--- src/rtl/sram_rd_stream.sv ---
// rtl/sram_rd_stream.sv - address-beat stream to SRAM read data stream with 3-entry credit-checked output buffer
// One-cycle-latency SRAM read; sideband rides alongside the in-flight read and is rejoined at capture.
module sram_rd_stream #(
  parameter int AW  = 11,
  parameter int DW  = 32,
  parameter int IFW = 8
) (
  input  logic           clk,
  input  logic           rst,
  input  logic [AW-1:0]  a_addr,
  input  logic [IFW-1:0] a_info,
  input  logic           a_first,
  input  logic           a_last,
  input  logic           a_valid,
  output logic           a_ready,
  output logic           mem_cs,
  output logic [AW-1:0]  mem_addr,
  input  logic [DW-1:0]  mem_rdata,
  output logic [DW-1:0]  m_data,
  output logic [IFW-1:0] m_info,
  output logic           m_first,
  output logic           m_last,
  output logic           m_valid,
  input  logic           m_ready,
  output logic           burst_done
);

  localparam int EW = DW + IFW + 2;
  localparam int SW = IFW + 2;

  logic [EW-1:0] fifo_q [3];
  logic [1:0]    wr_ptr_q, wr_ptr_d;
  logic [1:0]    rd_ptr_q, rd_ptr_d;
  logic [1:0]    occ_q, occ_d;
  logic          inflight_q, inflight_d;
  logic [SW-1:0] pend_q, pend_d;
  logic          burst_done_q, burst_done_d;

  logic [2:0] credits_used;
  logic       accept;
  logic       push;
  logic       pop;

  function automatic logic [1:0] next_ptr(input logic [1:0] p);
    return (p == 2'd2) ? 2'd0 : p + 2'd1;
  endfunction

  // Credits count buffered beats plus the read still in the SRAM pipe, so a push never overflows.
  assign credits_used = {1'b0, occ_q} + {2'b00, inflight_q};
  assign a_ready      = !rst && (credits_used < 3'd3);
  assign accept       = a_valid && a_ready;
  assign mem_cs       = accept;
  assign mem_addr     = a_addr;

  assign push    = inflight_q;
  assign m_valid = (occ_q != 2'd0);
  assign pop     = m_valid && m_ready;

  assign {m_data, m_info, m_first, m_last} = m_valid ? fifo_q[rd_ptr_q] : '0;
  assign burst_done = burst_done_q;

  always_comb begin
    occ_d        = occ_q;
    wr_ptr_d     = wr_ptr_q;
    rd_ptr_d     = rd_ptr_q;
    inflight_d   = accept;
    pend_d       = pend_q;
    burst_done_d = pop && m_last;

    if (accept) begin
      pend_d = {a_info, a_first, a_last};
    end
    if (push) begin
      wr_ptr_d = next_ptr(wr_ptr_q);
    end
    if (pop) begin
      rd_ptr_d = next_ptr(rd_ptr_q);
    end
    case ({push, pop})
      2'b10:   occ_d = occ_q + 2'd1;
      2'b01:   occ_d = occ_q - 2'd1;
      default: occ_d = occ_q;
    endcase
  end

  always_ff @(posedge clk or posedge rst) begin
    if (rst) begin
      occ_q        <= 2'd0;
      wr_ptr_q     <= 2'd0;
      rd_ptr_q     <= 2'd0;
      inflight_q   <= 1'b0;
      pend_q       <= '0;
      burst_done_q <= 1'b0;
    end else begin
      occ_q        <= occ_d;
      wr_ptr_q     <= wr_ptr_d;
      rd_ptr_q     <= rd_ptr_d;
      inflight_q   <= inflight_d;
      pend_q       <= pend_d;
      burst_done_q <= burst_done_d;
    end
  end

  // Storage needs no reset: the outputs are masked whenever the buffer is empty.
  always_ff @(posedge clk) begin
    if (push) begin
      fifo_q[wr_ptr_q] <= {mem_rdata, pend_q};
    end
  end

endmodule

--- config.mk ---
export PLATFORM = ihp-sg13g2
export DESIGN_NAME = sram_rd_stream
export DESIGN_NICKNAME = d
export VERILOG_FILES = /design/src/rtl/sram_rd_stream.sv
export SDC_FILE = /design/constraint.sdc
export NUM_CORES = 1
export LEC_CHECK = 0
export BUFFER_PORTS_ARGS = -buffer_cell sg13g2_buf_2
export CELL_PAD_IN_SITES_DETAIL_PLACEMENT = 0
export CELL_PAD_IN_SITES_GLOBAL_PLACEMENT = 1
export CORE_MARGIN = 20
export CORE_UTILIZATION = 49
export CTS_BUF_LIST = sg13g2_buf_4 sg13g2_buf_8
export DETAILED_ROUTE_END_ITERATION = 7
export GPL_TIMING_DRIVEN = 1
export HOLD_SLACK_MARGIN = 0.1
export PLACE_DENSITY = 0.95
export SYNTH_ARGS = -nofsm -noshare
export SYNTH_HDL_FRONTEND = slang
export SYNTH_SLANG_ARGS = --single-unit
--- constraint.sdc ---
create_clock -name clk -period 1.3 [get_ports clk]
set_input_delay 0.13 -clock clk [delete_from_list [all_inputs] [get_ports clk]]
set_output_delay 0.13 -clock clk [all_outputs]
set_load 0.005 [all_outputs]
Word level (Yosys, flattened, before mapping)
Memories as Yosys holds them, arrays and structs flattened.
Index checks and enable logic that the tools add are counted.
{"block": "classes", "n_addsub": 5, "magnitude_cmp": 1, "n_mux": 6, "n_eq_ne": 4, "n_reduce_logical": 7}
{"operator": "42-bit 2-to-1 mux", "count": 1}
{"operator": "2-bit by 1-bit adder with 2-bit output (second input constant)", "count": 3}
{"operator": "2-bit equality test (second input constant)", "count": 3}
{"operator": "1-bit logical AND", "count": 4}
{"operator": "2-bit 2-to-1 mux", "count": 2}
{"operator": "2-bit one-hot mux with 2 select lines", "count": 1}
{"operator": "2-bit nonzero test", "count": 2}
{"operator": "2-bit by 1-bit adder with 3-bit output", "count": 1}
{"operator": "3-bit by 2-bit < comparator with 1-bit output (second input constant)", "count": 1}
{"operator": "2-bit by 1-bit equality test with 1-bit output (second input constant)", "count": 1}
{"operator": "1-bit 2-to-1 mux", "count": 2}
{"operator": "2-bit by 1-bit subtractor with 2-bit output (second input constant)", "count": 1}
{"operator": "1-bit zero test", "count": 1}
{"block": "word_totals", "n_memories": 1, "wordCells": 30, "in_bits": 57, "out_inout_bits": 57, "reg_bits": 18, "ram_bits": 126}
{"memory": "fifo_q", "depth": 3, "width": 42, "rd": 1, "rd_clocked_by_memory_dff": 0, "wr": 1, "line_no": "31", "text": "logic [EW-1:0] fifo_q [3];"}

Longest topological paths before layout
{"block": "depth", "depth_word": 4, "depth_mapped": 6, "depth_no_buf": 3}

Worst setup path after synthesis
Ideal clock, no wire load.
{"block": "synth_timing", "path_kind": "input to register", "start": "input rst", "end": "register pend_q[0]", "setup_ps": 118, "path_slack_ps": 302, "n_path_buf": 1, "path_stages": 4, "required_time_ps": 1182, "arrival_time_ps": 880, "path_cell_list": "inv_1 -> nand3_1 -> buf_4 -> mux2_1"}
{"block": "synth_via", "elab_chain_cells": 3}
{"element": "start, declared", "line_no": "9", "text": "input logic rst,"}
{"element": "1-bit zero test (no line)"}
{"element": "1-bit logical AND", "line_no": "50", "text": "assign a_ready = !rst && (credits_used < 3'd3);"}
{"element": "1-bit logical AND", "line_no": "51", "text": "assign accept = a_valid && a_ready;"}
{"element": "end signal, assigned", "line_no": "99", "text": "pend_q <= pend_d;"}
{"element": "end, declared", "line_no": "36", "text": "logic [SW-1:0] pend_q, pend_d;"}
Every way passes these cells.
A chain may end at the register's enable or synchronous reset.

Worst setup path in the final report
{"block": "layout_timing", "start": "register rd_ptr_q[0]", "end": "output m_data[27]"}
{"block": "layout_via", "elab_chain_cells": 2}
{"element": "start, declared", "line_no": "33", "text": "logic [1:0] rd_ptr_q, rd_ptr_d;"}
{"element": "start signal, assigned", "line_no": "97", "text": "rd_ptr_q <= rd_ptr_d;"}
{"element": "memory read 3 x 42 bit"}
{"element": "42-bit 2-to-1 mux", "line_no": "59", "text": "assign {m_data, m_info, m_first, m_last} = m_valid ? fifo_q[rd_ptr_q] : '0;"}
{"element": "end, declared", "line_no": "19", "text": "output logic [DW-1:0] m_data,"}
Every way passes these cells.

==> flow_metrics.env <==
export IMPL_status="finished with violations"
export IMPL_failed_checks="fanout limit"
export IMPL_crit_top_cell="buf_8"
export IMPL_place_hpwl_um=16100
export IMPL_internal_power_mw=14.7
export IMPL_drcViolationCount=0
export IMPL_clk_insertion_delay_late_ns=0.30
export IMPL_hold_path_startpoint="rst"
export IMPL_setup_worst_path_class="reg2out"
export IMPL_power_density_nw_per_um2=1150
export IMPL_multiInputGateArea_um2=4570
export IMPL_initial_utilization_pct=50.2
export IMPL_dieArea_um2=39400
export IMPL_setup_viol=0
export IMPL_max_stage_delay_ns=0.21
export IMPL_place_gp_congestion=0.497
export IMPL_hp_class="in2reg"
export IMPL_grt_max_degree=17
export IMPL_crit_chain="buf_8 > buf_8 > mux2_1 > o21ai_1 > nor2_1 > buf_2"
export IMPL_slew_headroom_pct=89.1
export IMPL_die_w_um=199
export IMPL_p_sw_mw=3.94
export IMPL_irDropWorstVdd_mv=12.7
export IMPL_layout_cells_non_filler=872
export IMPL_leakagePower_nw=662
export IMPL_core_area_um2=24500
export IMPL_nFillCells=1117
export IMPL_hold_path_depth=5
export IMPL_register_area_um2=7060
export IMPL_cp_arrival_ns=1.10
export IMPL_grt_first_pass_wirelength_um=34100
export IMPL_post_drt_wl_per_cell_um=25.3
export IMPL_drt_iter0_drc=141
export IMPL_switching_share_pct=21.1
export IMPL_yosysWarnings=1
export IMPL_cts_buffers_inserted=49
export IMPL_first_pass_iters=4
export IMPL_synth_top_cell_by_area="dfrbpq_1"
export IMPL_clock_skew_ns=0.00582
export IMPL_pwr_share_seq_pct=51.0
export IMPL_finalCriticalPeriod_ns=1.23
export IMPL_htreeDepth=5
export IMPL_postLayoutSetupSlackWorst_ns=0.0688
export IMPL_drive_above_1_share_pct=21.2
export IMPL_final_antenna_net_count=0
export IMPL_cpMaxStageDelayCell="dfrbpq_2"
export IMPL_rr_worst_depth=7
export IMPL_reg2reg_from="inflight_q$_DFF_PP0_"
export IMPL_syn_area_um2=12300
export IMPL_dr_total_vias=4565
export IMPL_finalHoldViolations=0
export IMPL_power_frac_clock_pct=22.5
export IMPL_max_freq_mhz=812
export IMPL_cts_tree="done"
export IMPL_pin_count=114
export IMPL_grt_overflow_total=0
export IMPL_slew_viol_final=0
export IMPL_diodes=0
export IMPL_critPathCaptureType="output pin"
export IMPL_r2r_slack_ns=0.13
export IMPL_startpoint_type="flip-flop"
export IMPL_power_share_combinational_pct=26.5
export IMPL_wl_um=22100
export IMPL_nWellTaps=0
export IMPL_dp_slack_ns=0.124
export IMPL_antenna_found_initial=0
export IMPL_cts_sinks=144
export IMPL_synth_ff_latch_count=144
export IMPL_r2r_end="pend_q[4]$_DFFE_PP0P_"
export IMPL_die_y_um=199
export IMPL_ctsLongestPathBuffers=3
export IMPL_fin_nets=915
export IMPL_via_per_inst=5.24
export IMPL_dp_cells=757
export IMPL_post_route_util_pct=66.1
export IMPL_yosysTopAreaCellShare_pct=57.3
export IMPL_synth_cell_types=23
export IMPL_holdPathEnd="inflight_q$_DFF_PP0_"
export IMPL_grt_pass1_vias=5018
export IMPL_avgSynthCellArea_um2=23.3
export IMPL_row_count=41
export IMPL_rsz0062_at_grt="yes"
export IMPL_crit_required_ns=1.17
export IMPL_clk_pin_slew_ns=0.02
export IMPL_cts_root_buf="buf_8"
export IMPL_critPathMaxFanout=6
export IMPL_max_cap_violations=0
export IMPL_ys_seq_area_share_pct=57.3
export IMPL_port_buffers=91
export IMPL_tightest_slew_ns=0.273
export IMPL_synthCells=529
export IMPL_ys_top_cells_by_area="dfrbpq_1 (57%), mux2_1 (27%), nand2b_1 (3.2%)"
export IMPL_syn2layout_area_growth_pct=31.8
export IMPL_track_usage_pct=7.56
export IMPL_drv_fanout=1
export IMPL_timing_final_crit_share_pct=94.7
-- state kept, by name, summed over array words and instances (netlist names) --
signal      flops
rd_ptr_q        2
occ_q           2
inflight_q      1
fifo_q        126
pend_q         10
burst_done      1
wr_ptr_q        2
-- per-stage QoR --
| stage | hold WS (ns) | total power [mW] | area, µm² | setup TNS (ns) |
|---|---|---|---|---|
| after floorplan | 0.259 | 12.7 | 13200 | 0 |
| after global placement | 0.260 | 13.8 | 13900 | 0 |
| after detailed placement | 0.260 | 14.1 | 13900 | 0 |
| after CTS | 0.116 | 18.5 | 16000 | -0.143 |
| after global routing | 0.174 | 19.6 | 16200 | -0.0670 |
| final | 0.186 | 18.7 | 16200 | 0 |
-- worst max-delay path: cells and delay by family, from the launching register on --
kind,cells,cell delay (ns)
simple gates,1,0.06
mux,1,0.16
compound gates,1,0.11
buf+inv,3,0.26
flops,1,0.21
-- metal layers --
metal   GRT usage, %  wire, µm  vias up
Metal1             -         -     2479
Metal2          20.6     12800     2028
Metal3          10.8      8840       58
Metal4        0.0227       418        0
Metal5             0         0        -
-- logic make-up after synthesis --
kind of cell,synth area share [%]
AOI/OAI and AO/OA,3.49
xor gates and xnor gates,0.118
buffers and inverters,5.70
DFF,57.3
muxes,26.5
other,0.0589
and+or+nand+nor,6.86
-- cell type report --
type | instances | share of cell area, %
clock inverters | 16 | 0.536
inverters | 5 | 0.168
tie cells | 126 | 5.63
repair buffers | 203 | 14.9
flip-flops and latches | 144 | 43.5
multi-input cells | 329 | 28.2
clock buffers | 49 | 7.12
-- worst max-delay path by stage --
stage	startpoint	to	cells past startpoint
2_1_floorplan	rst	pend_q[0]$_DFFE_PP0P_	4
3_3_place_gp	rd_ptr_q[1]$_DFFE_PP0P_	m_data[19]	6
3_5_place_dp	inflight_q$_DFF_PP0_	fifo_q[0][22]$_DFFE_PP_	5
4_1_cts	rd_ptr_q[0]$_DFFE_PP0P_	m_data[27]	6
5_1_grt	rd_ptr_q[0]$_DFFE_PP0P_	m_info[1]	6
6_report	rd_ptr_q[0]$_DFFE_PP0P_	m_data[27]	6
-- power groups by stage --
stage	Combinational, mW	Sequential [mW]	Clock (mW)
global placement	4.37	9.47	0
CTS	4.73	9.54	4.25
finish	4.95	9.53	4.21
detailed placement	4.48	9.57	0
global route	5.41	9.69	4.48
floorplan	3.44	9.26	0
-- Yosys cell counts, drive strengths merged --
cell type  count
nand3          1
nand2          2
mux2         180
tiehi          1
nand2b        44
nor3           3
buf           50
nor2          44
and2           2
inv            5
nand3b         1
o21ai         44
a21o           1
dfrbpq       144
nor2b          3
and4           1
xnor2          1
a21oi          2
-- repair_timing --
action	CTS	global route
gates resized for setup	25	29
setup buffers	2	4
hold endpoints to repair	108	1
hold buffers	43	1
setup endpoints to repair	44	44
pin swaps	2	7
-- cells in the final DEF (no fill, tap or decap), types with 3 or more instances in the layout --
cell,n
buf_1,30
buf_2,103
buf_4,12
buf_8,61
dfrbpq_1,141
dfrbpq_2,3
dlygate4sd3_1,44
inv_1,21
mux2_1,180
nand2b_1,44
nor2_1,42
o21ai_1,44
tiehi,126
No activity file was read; power rests on OpenSTA's default activity.
